[src/rtl/ksa_if.sv]
// ARC4 key-scheduling control and S-memory port bundle.
// Signals: en/rdy start handshake, 24-bit key, 8-bit S memory port (addr, rddata, wrdata, wren).
// master = requester + memory side; slave = ksa engine side.
interface ksa_if;
  logic        en;      // start request, accepted only while rdy=1
  logic        rdy;     // engine idle and able to accept en
  logic [23:0] key;     // byte0=key[23:16], byte1=key[15:8], byte2=key[7:0]
  logic [7:0]  addr;    // S memory address
  logic [7:0]  rddata;  // S memory read data, valid the cycle after addr
  logic [7:0]  wrdata;  // S memory write data
  logic        wren;    // S memory write enable

  modport master (
    output en, key, rddata,
    input  rdy, addr, wrdata, wren
  );

  modport slave (
    input  en, key, rddata,
    output rdy, addr, wrdata, wren
  );
endinterface

[src/rtl/ksa.sv]
// ARC4 key-scheduling stage: in-place 256-iteration swap loop over a 256x8 S memory preset to S[i]=i.
// Latency: 5 cycles per iteration, 1280 busy cycles per run; rdy returns 1280 edges after en is accepted.
// Backpressure: en is only taken while rdy=1; en during a run is ignored, nothing is queued.
// Ports: clk, rst (sync, active-high), bus (ksa_if.slave: en/rdy/key handshake + addr/rddata/wrdata/wren).
module ksa (
  input  logic   clk,
  input  logic   rst,
  ksa_if.slave   bus
);

  typedef enum logic [2:0] {
    IDLE,
    RD_I,
    CALC_J,
    RD_J,
    WR_I,
    WR_J
  } state_t;

  state_t      state_q, state_d;
  logic [7:0]  i_q, i_d;
  logic [7:0]  j_q, j_d;
  logic [1:0]  k_q, k_d;      // i mod 3, kept as a wrapping counter
  logic [7:0]  si_q, si_d;    // S[i] as read in CALC_J
  logic [7:0]  sj_q, sj_d;    // S[j] as read in WR_I
  logic [23:0] key_q, key_d;  // key snapshot taken when a run starts
  logic [7:0]  key_byte;

  // Key byte for the current iteration.
  always_comb begin
    key_byte = key_q[7:0];
    case (k_q)
      2'd0:    key_byte = key_q[23:16];
      2'd1:    key_byte = key_q[15:8];
      default: key_byte = key_q[7:0];
    endcase
  end

  // Next-state and memory-port decode. Outputs depend only on state and
  // registers, except wrdata in WR_I which forwards rddata (S[j]) straight
  // into S[i] so no extra cycle is spent.
  always_comb begin
    state_d    = state_q;
    i_d        = i_q;
    j_d        = j_q;
    k_d        = k_q;
    si_d       = si_q;
    sj_d       = sj_q;
    key_d      = key_q;
    bus.rdy    = 1'b0;
    bus.addr   = 8'd0;
    bus.wrdata = 8'd0;
    bus.wren   = 1'b0;

    case (state_q)
      IDLE: begin
        bus.rdy = 1'b1;
        if (bus.en) begin
          i_d     = 8'd0;
          j_d     = 8'd0;
          k_d     = 2'd0;
          key_d   = bus.key;
          state_d = RD_I;
        end
      end

      RD_I: begin
        bus.addr = i_q;
        state_d  = CALC_J;
      end

      CALC_J: begin
        // rddata holds S[i]; the 8-bit sum wraps modulo 256 by width.
        si_d    = bus.rddata;
        j_d     = j_q + bus.rddata + key_byte;
        state_d = RD_J;
      end

      RD_J: begin
        bus.addr = j_q;
        state_d  = WR_I;
      end

      WR_I: begin
        // S[j] was read before either write of this iteration, so the
        // i==j case writes the same value twice and stays correct.
        bus.addr   = i_q;
        bus.wrdata = bus.rddata;
        bus.wren   = 1'b1;
        sj_d       = bus.rddata;
        state_d    = WR_J;
      end

      WR_J: begin
        bus.addr   = j_q;
        bus.wrdata = si_q;
        bus.wren   = 1'b1;
        if (i_q == 8'd255) begin
          state_d = IDLE;
        end else begin
          i_d     = i_q + 8'd1;
          k_d     = (k_q == 2'd2) ? 2'd0 : k_q + 2'd1;
          state_d = RD_I;
        end
      end

      default: begin
        state_d = IDLE;
      end
    endcase
  end

  always_ff @(posedge clk) begin
    if (rst) begin
      state_q <= IDLE;
      i_q     <= 8'd0;
      j_q     <= 8'd0;
      k_q     <= 2'd0;
      si_q    <= 8'd0;
      sj_q    <= 8'd0;
      key_q   <= 24'd0;
    end else begin
      state_q <= state_d;
      i_q     <= i_d;
      j_q     <= j_d;
      k_q     <= k_d;
      si_q    <= si_d;
      sj_q    <= sj_d;
      key_q   <= key_d;
    end
  end

  // A self-swap must read back the value it started from.
  always_ff @(posedge clk) begin
    if (!rst && state_q == WR_J && i_q == j_q) begin
      assert (sj_q == si_q);
    end
  end

  // k never reaches 3.
  always_ff @(posedge clk) begin
    if (!rst) begin
      assert (k_q != 2'd3);
    end
  end

endmodule

[src/flat_wrapper.sv]
// flat-port wrapper written by rule: the top's interface ports become plain ports
module ksa_flat 
  (clk, rst, bus_en, bus_key, bus_rddata, bus_rdy, bus_addr, bus_wrdata, bus_wren);
  ksa_if bus_i ();
  input  logic clk;
  input  logic rst;
  input wire logic [$bits(bus_i.en)-1:0] bus_en;
  input wire logic [$bits(bus_i.key)-1:0] bus_key;
  input wire logic [$bits(bus_i.rddata)-1:0] bus_rddata;
  output wire logic [$bits(bus_i.rdy)-1:0] bus_rdy;
  output wire logic [$bits(bus_i.addr)-1:0] bus_addr;
  output wire logic [$bits(bus_i.wrdata)-1:0] bus_wrdata;
  output wire logic [$bits(bus_i.wren)-1:0] bus_wren;
  assign bus_i.en = bus_en;
  assign bus_i.key = bus_key;
  assign bus_i.rddata = bus_rddata;
  assign bus_rdy = bus_i.rdy;
  assign bus_addr = bus_i.addr;
  assign bus_wrdata = bus_i.wrdata;
  assign bus_wren = bus_i.wren;
  ksa u_core (.clk(clk), .rst(rst), .bus(bus_i));
endmodule
[config.mk]
export PLATFORM = ihp-sg13g2
export DESIGN_NAME = ksa_flat
export DESIGN_NICKNAME = d
export VERILOG_FILES = /design/src/rtl/ksa_if.sv /design/src/rtl/ksa.sv /design/src/flat_wrapper.sv
export SDC_FILE = /design/constraint.sdc
export NUM_CORES = 1
export LEC_CHECK = 0
export BUFFER_PORTS_ARGS = -buffer_cell sg13g2_buf_1
export CORE_MARGIN = 20
export CORE_UTILIZATION = 45
export DETAILED_ROUTE_END_ITERATION = 6
export PLACE_DENSITY = 0.68
export SYNTH_ARGS = -nofsm -noshare
export SYNTH_HDL_FRONTEND = slang
export SYNTH_SLANG_ARGS = --single-unit
[constraint.sdc]
create_clock -name clk -period 2.2 [get_ports clk]
set_clock_uncertainty 0.15 [all_clocks]
set_input_delay 0.33 -clock clk [delete_from_list [all_inputs] [get_ports clk]]
set_output_delay 0.33 -clock clk [all_outputs]
set_load 0.02 [all_outputs]
==> metrics.cfg, run 1 <==
[power]
ir_worst_vdd_mv=11.5
powerDensity_nw_per_um2=298
total_power_mw=2.28
leakagePower_nw=428

[clocking]
cts_hold_buf=0
clk_pin_slew_ns=0.06
cts.path.max_buffers=2
cts_buffers=9
cts_tree=done
h-tree-depth=3
cts.sinks=53
clock_latency_ns=0.23
clk_root_buffer_cell=buf_4

[route]
avgViaCountPerCell=5.68
route.vias.total=3528
drt.antenna.violating_nets=0
wire_per_inst_um=21.6
drc=0
drt_wl_total_um=13400
drt_iter0_markers=161
drtPass1Iterations=4

[timing]
setup_violations=2
final_hold_viol_count=0
worst_slew_pin_slew_ns=0.387
slew_headroom_pct=84.6
worst_slack_ns=-0.0368
clock.fmax_ghz=0.447
drv_fanout=0
min_period_ns=2.24
rsz0062_at_grt=true
period_share_pct=102
slew_viol_final=0

[floorplan]
num_rows=31
ioPinCount=53
initial_utilization_pct=46.5
die_w_um=161
dieArea_um2=25900
dieHeight_um=161
tapCellCount=0
coreArea_um2=14100

[cells_and_area]
final_util_pct=54.2
antenna_cells=0
fin_nets=655
layout.cells.non_filler=621
areaGrowthSynthToFinish_pct=16.6
design_area_um2=7650
drive_gt1_share_pct=3.86

[global_route]
antenna_found_initial=0
grt_first_pass_wirelength_um=21200
grt_max_degree=9
overflow=0
gr-usage-all-layers_pct=6.99
grt_pass1_vias=3427

[placed_design]
placed_area_um2=7370
place.gp.congestion=0.505
io_buffers=52
dpl.cell_count=595
detailedPlace.worstSlack_ns=-0.0944
dp_hpwl_um=10700

[critical_path]
crit_path_cell_trace=mux2_1, o21ai_1, xnor2_1, buf_2, a21oi_2, or4_1, a221oi_1, buf_2, buf_1, and2_1, a221oi_1, or4_1, nand3_1
critPathSlowestCell=or4_1
crit_required_ns=2.16
start_kind=flip-flop
worstPathMaxFanout=5
max_stage_delay_ns=0.25
crit_arrival_ns=2.20
endpoint_kind=flip-flop
criticalPathCategory=reg -> reg

[flow_run]
drv_cap=0

[logic_synthesis]
synth_flop_cell=dfrbpq_1
ys_seq_area_share_pct=39.5
synth-seq-cells=53
ys_warn_count=1
avgSynthCellArea_um2=13.6
synth_top_cell_area_share_pct=39.5
ys_top_cells_by_area=dfrbpq_1, nand2_1, a21oi_1
synth_area_um2=6570
syn_inst=484
synth_cell_types=31
yosys.area.top_type=dfrbpq_1

[status]
status=complete, but fails checks
violations=setup timing

[hold_path]
hold_class=in -> reg

[area by class of cell]
type	count	area, µm²
flip-flops and latches	53	2600
inverters	8	43.5
fillers	838	6460
multi-input cells	376	3590
tie cells	53	385
clock inverters	3	16.3
clock buffers	9	131
repair buffers	119	894
[cells in the mapped netlist (2+ instances only)]
library cell / number
inv_1: 8
or4_1: 3
and3_1: 2
nand2b_1: 25
a21oi_1: 64
a22oi_1: 14
mux2_1: 7
a21o_1: 7
dfrbpq_1: 53
nor2b_1: 7
buf_4: 2
buf_1: 42
or3_1: 2
or2_1: 6
and2_1: 7
o21ai_1: 28
nor4_1: 5
nand3_1: 9
nor2_1: 26
xnor2_1: 19
buf_2: 2
nand2_1: 102
xor2_1: 10
nand3b_1: 2
a221oi_1: 10
nor3_1: 17
[repair_timing]
| item | in CTS | in global routing |
|---|---|---|
| pin swaps | 4 | 6 |
| endpoints found under the setup margin | 3 | 3 |
| setup buffers | 7 | 7 |
| endpoints found under the hold margin | 0 | 0 |
| resized for setup | 3 | 3 |
[power by group]
group          switching, mW  internal, mW  total [mW]
sequential            0.0390          1.40        1.44
clock                  0.217         0.155       0.373
combinational          0.282         0.187       0.468
[flip-flops by register name, summed over array words and instances (netlist names)]
signal,count
u_core.key_q,24
u_core.i_q,8
u_core.j_q,8
u_core.si_q,8
u_core.state_q,3
u_core.k_q,2
[routing by layer]
| layer | GRT usage (%) | vias to the layer above | routed length, µm | part of all wire, % |
|---|---|---|---|---|
| Metal5 | 0 | - | 30 | 0.22 |
| Metal4 | 0 | 3 | 521 | 3.9 |
| Metal3 | 10.7 | 96 | 5660 | 42 |
| Metal2 | 18.1 | 1526 | 7220 | 54 |
| Metal1 | - | 1903 | - | - |
[critical path, delay by kind of cell, from the launching register on]
kind,cells,cell delay [ns]
AO/OA/AOI/OAI,4,0.50
XOR/XNOR,1,0.14
buffers and inverters,3,0.34
flip-flops,1,0.23
multiplexers,1,0.18
AND/OR/NAND/NOR,4,0.60
[path summary, 6_finish.rpt]
path	from	end	slack (ns)	cells after the start
setup / recovery	u_core.k_q[0]$_SDFFE_PP0P_	u_core.j_q[6]$_SDFFE_PP0P_	-0.04	13
hold / removal	bus_key[2]	u_core.key_q[2]$_SDFFE_PP0P_	0.11	3
setup reg to reg	u_core.k_q[0]$_SDFFE_PP0P_	u_core.j_q[6]$_SDFFE_PP0P_	-0.04	13
hold reg to reg	u_core.key_q[11]$_SDFFE_PP0P_	u_core.key_q[11]$_SDFFE_PP0P_	0.15	2
[through the flow]
| stage | hold slack [ns] | setup TNS, ns |
|---|---|---|
| 2_1_floorplan | 0.125 | 0 |
| 3_3_place_gp | 0.135 | 0 |
| 3_5_place_dp | 0.140 | -0.167 |
| 4_1_cts | 0.0899 | 0 |
| 5_1_grt | 0.0799 | -0.343 |
| 6_report | 0.105 | -0.0622 |
[cells in the final DEF (no fill, tap or decap), drive strengths merged]
master    n
buf     128
nand2   103
a21oi    65
tiehi    53
dfrbpq   53
o21ai    28
nor2     26
nand2b   25
xnor2    19
nor3     17
a22oi    14
inv      11
xor2     10
a221oi   10
nand3     9
and2      7
nor2b     7
mux2      7
a21o      7
or2       6
nor4      5
or4       3
or3       2
nand3b    2
and3      2
nand4     1
and4      1
[kinds of logic after synthesis]
kind of cell,after synthesis,share of synthesized area [%]
simple gates,216,27.2
compound gates,124,18.8
buf+inv,54,6.02
flops,53,39.5
xor+xnor,29,6.41
mux,7,1.93
other cells,1,0.111
No activity file was read; power rests on OpenSTA's default activity.
==> inputs of run 2 (changes only) <==
PLACE_DENSITY = default   (was 0.68)
PLACE_DENSITY_LB_ADDON = 0.12   (was default)
REMOVE_ABC_BUFFERS = 1   (was default)
==> run 2 against run 1 <==
  * The flow now finishes without violations
  * Critical path depth shrank 1
  * Design area is essentially flat
  * Routed wire length shrank 0.74%
  * Via count shrank 1.6%
  * First-iteration DRC count shrank 12%
  * Count of clock-buffer cells in the layout is the same
  * Combinational power grew 0.9%
  * Sequential share of layout area is essentially flat
  * Sequential cell count is the same
  * Largest cell class unchanged
  * Highest routed layer is now Metal4
==> metrics.cfg, run 2 (synthesis results as in run 1) <==
[status]
status=complete, no violations  ; was complete, but fails checks

[power]
leakagePower_nw=424  ; was 428 nW
total_power_mw=2.28  ; about the same
sw_frac_of_total_pct=23.7  ; was 23.6%
powerDensity_nw_per_um2=298  ; about the same
intPower_mw=1.74  ; about the same
ir_worst_vdd_mv=3.77  ; was 11.5 mV
p_seq_share_pct=62.9  ; was 63.0%
combPwrFrac_pct=20.7  ; was 20.6%
clkPwrFrac_pct=16.4  ; about the same
switching_power_mw=0.540  ; was 0.538 mW

[critical_path]
reg2regPathDepth=12  ; was 13
critPathLaunch=u_core.k_q[0]$_SDFFE_PP0P_  ; unchanged
criticalPathCategory=reg -> reg  ; unchanged
crit_required_ns=2.16  ; about the same
crit_arrival_ns=2.07  ; was 2.20 ns
r2r_slack_ns=0.09  ; was -0.04 ns
endpoint_kind=flip-flop  ; unchanged
worstPathMaxFanout=6  ; was 5
r2r-start=u_core.k_q[0]$_SDFFE_PP0P_  ; unchanged
reg2reg_to=u_core.j_q[7]$_SDFFE_PP0P_  ; was u_core.j_q[6]$_SDFFE_PP0P_
start_kind=flip-flop  ; unchanged
endpoint=u_core.j_q[7]$_SDFFE_PP0P_  ; was u_core.j_q[6]$_SDFFE_PP0P_

[global_route]
use_metal4_pct=0  ; unchanged
grt_max_degree=9  ; unchanged
grt_util_metal2_pct=17.5  ; was 18.1%
grtUsagemetal3_pct=11.2  ; was 10.7%
gr-usage-all-layers_pct=7.01  ; was 6.99%
grt_first_pass_wirelength_um=21200  ; about the same
antenna_found_initial=0  ; unchanged
overflow=0  ; unchanged
busiest_layer=Metal2  ; unchanged
grt_pass1_vias=3503  ; was 3427

[route]
drt_iter0_markers=142  ; was 161
drt.antenna.violating_nets=0  ; unchanged
drt_wl_total_um=13300  ; was 13400 µm
avgViaCountPerCell=5.59  ; was 5.68
route.vias.total=3471  ; was 3528
drc=0  ; unchanged
wire_per_inst_um=21.5  ; was 21.6 µm
drtPass1Iterations=4  ; unchanged

[clocking]
cts_tree=done  ; unchanged
clk_pin_slew_ns=0.05  ; was 0.06 ns
clock_latency_ns=0.24  ; was 0.23 ns
h-tree-depth=3  ; unchanged
cts.sinks=53  ; unchanged
cts.path.max_buffers=2  ; unchanged
cts_buffers=9  ; unchanged
clk_root_buffer_cell=buf_4  ; unchanged

[timing]
min_period_ns=2.11  ; was 2.24 ns
setup_violations=0  ; was 2
slew_headroom_pct=80.0  ; was 84.6%
drv_fanout=0  ; unchanged
worst_slew_pin_slew_ns=0.502  ; was 0.387 ns
rsz0062_at_grt=true  ; unchanged
period_share_pct=96.0  ; was 102%
slew_viol_final=0  ; unchanged
hold_ws_ns=0.109  ; was 0.105 ns
worst_slack_ns=0.0874  ; was -0.0368 ns
clock.fmax_ghz=0.473  ; was 0.447 GHz
final_hold_viol_count=0  ; unchanged

[floorplan]
dieArea_um2=25900  ; unchanged
coreArea_um2=14100  ; unchanged
num_rows=31  ; unchanged
dieHeight_um=161  ; unchanged
initial_utilization_pct=46.5  ; unchanged
tapCellCount=0  ; unchanged
ioPinCount=53  ; unchanged
die_w_um=161  ; unchanged

[placed_design]
io_buffers=52  ; unchanged
detailedPlace.worstSlack_ns=-0.0155  ; was -0.0944 ns
dp_hpwl_um=10700  ; about the same
placed_area_um2=7370  ; about the same
place.gp.congestion=0.496  ; was 0.505

[cells_and_area]
fin_nets=655  ; unchanged
regArea_um2=2600  ; unchanged
areaGrowthSynthToFinish_pct=16.6  ; about the same
largest_reg_flops=24  ; unchanged
regMostFlops=u_core.key_q  ; unchanged
final_cell_mix=buf_1, nand2_1, a21oi_1  ; unchanged
antenna_cells=0  ; unchanged
design_area_um2=7660  ; was 7650 µm²
final_util_pct=54.2  ; about the same
drive_gt1_share_pct=4.19  ; was 3.86%
fillCellCount=850  ; was 838
multiInputGateArea_um2=3600  ; was 3590 µm²
final_common_cell=buf_1  ; unchanged

[hold_path]
hold_class=in -> reg  ; unchanged

[flow_run]
drv_cap=0  ; unchanged

-- run 2: cell count changes in the layout (fill, tap and decap cells not counted) --
cell    change
buf_1       -1
buf_2       +2
buf_8       -1
nor2_1      +1
nor2_2      -1
nor4_1      -2
nor4_2      +2
-- run 2: worst min path at each step --
stage | from | endpoint | slack (ns) | cells past startpoint
2_1_floorplan | u_core.key_q[0]$_SDFFE_PP0P_ | u_core.key_q[0]$_SDFFE_PP0P_ | 0.12 | 2
3_3_place_gp | u_core.key_q[22]$_SDFFE_PP0P_ | u_core.key_q[22]$_SDFFE_PP0P_ | 0.14 | 2
3_5_place_dp | u_core.si_q[2]$_SDFFE_PP0P_ | u_core.si_q[2]$_SDFFE_PP0P_ | 0.14 | 2
4_1_cts | bus_key[2] | u_core.key_q[2]$_SDFFE_PP0P_ | 0.1 | 3
5_1_grt | bus_key[16] | u_core.key_q[16]$_SDFFE_PP0P_ | 0.09 | 3
6_report | bus_key[10] | u_core.key_q[10]$_SDFFE_PP0P_ | 0.11 | 3
-- run 2: power groups by stage --
stage | Clock [mW] | Sequential [mW] | Combinational (mW)
4_1_cts | 0.389 | 1.43 | 0.459
3_3_place_gp | 0 | 1.45 | 0.442
3_5_place_dp | 0 | 1.46 | 0.454
2_1_floorplan | 0 | 1.45 | 0.293
5_1_grt | 0.419 | 1.44 | 0.528
6_report | 0.374 | 1.43 | 0.472
-- run 2: through the flow --
stage | setup TNS, ns | cells
detailed placement | -0.0184 | 597
global placement | 0 | 597
floorplan | -0.272 | 490
global route | -0.0332 | 621
CTS | 0 | 611
finish | 0 | 621
-- run 2: final cells by class --
cell class / count / share of cell area (%)
timing repair buffer: 119 / 11.5
multi-input combinational: 376 / 47.1
clock inverter: 3 / 0.213
sequential: 53 / 33.9
clock buffer: 9 / 1.71
inverter: 8 / 0.569
tie: 53 / 5.02
-- run 2: metal layers --
metal / vias up / wire [µm]
Metal1: 1896 / -
Metal5: - / 0
Metal3: 60 / 5740
Metal2: 1515 / 7310
Metal4: 0 / 283
-- run 2: timing repair --
item                       in CTS  in global routing
setup buffers                   2                 10
hold buffers                    0                  0
setup endpoints to repair       2                  3
resized for setup               0                 10
pin swaps                       2                 15
cloned                          0                  0
-- run 2: worst max-delay path, cell delays in order (launching register included) --
cell and delay, ns:
dfrbpq_2 0.20, buf_2 0.08, mux2_1 0.18, o21ai_1 0.11, or4_1 0.15, a21oi_2 0.08
or4_1 0.26, a221oi_1 0.17, buf_2 0.13, nand3_1 0.07, a221oi_1 0.21, xnor2_1 0.11
o21ai_1 0.08
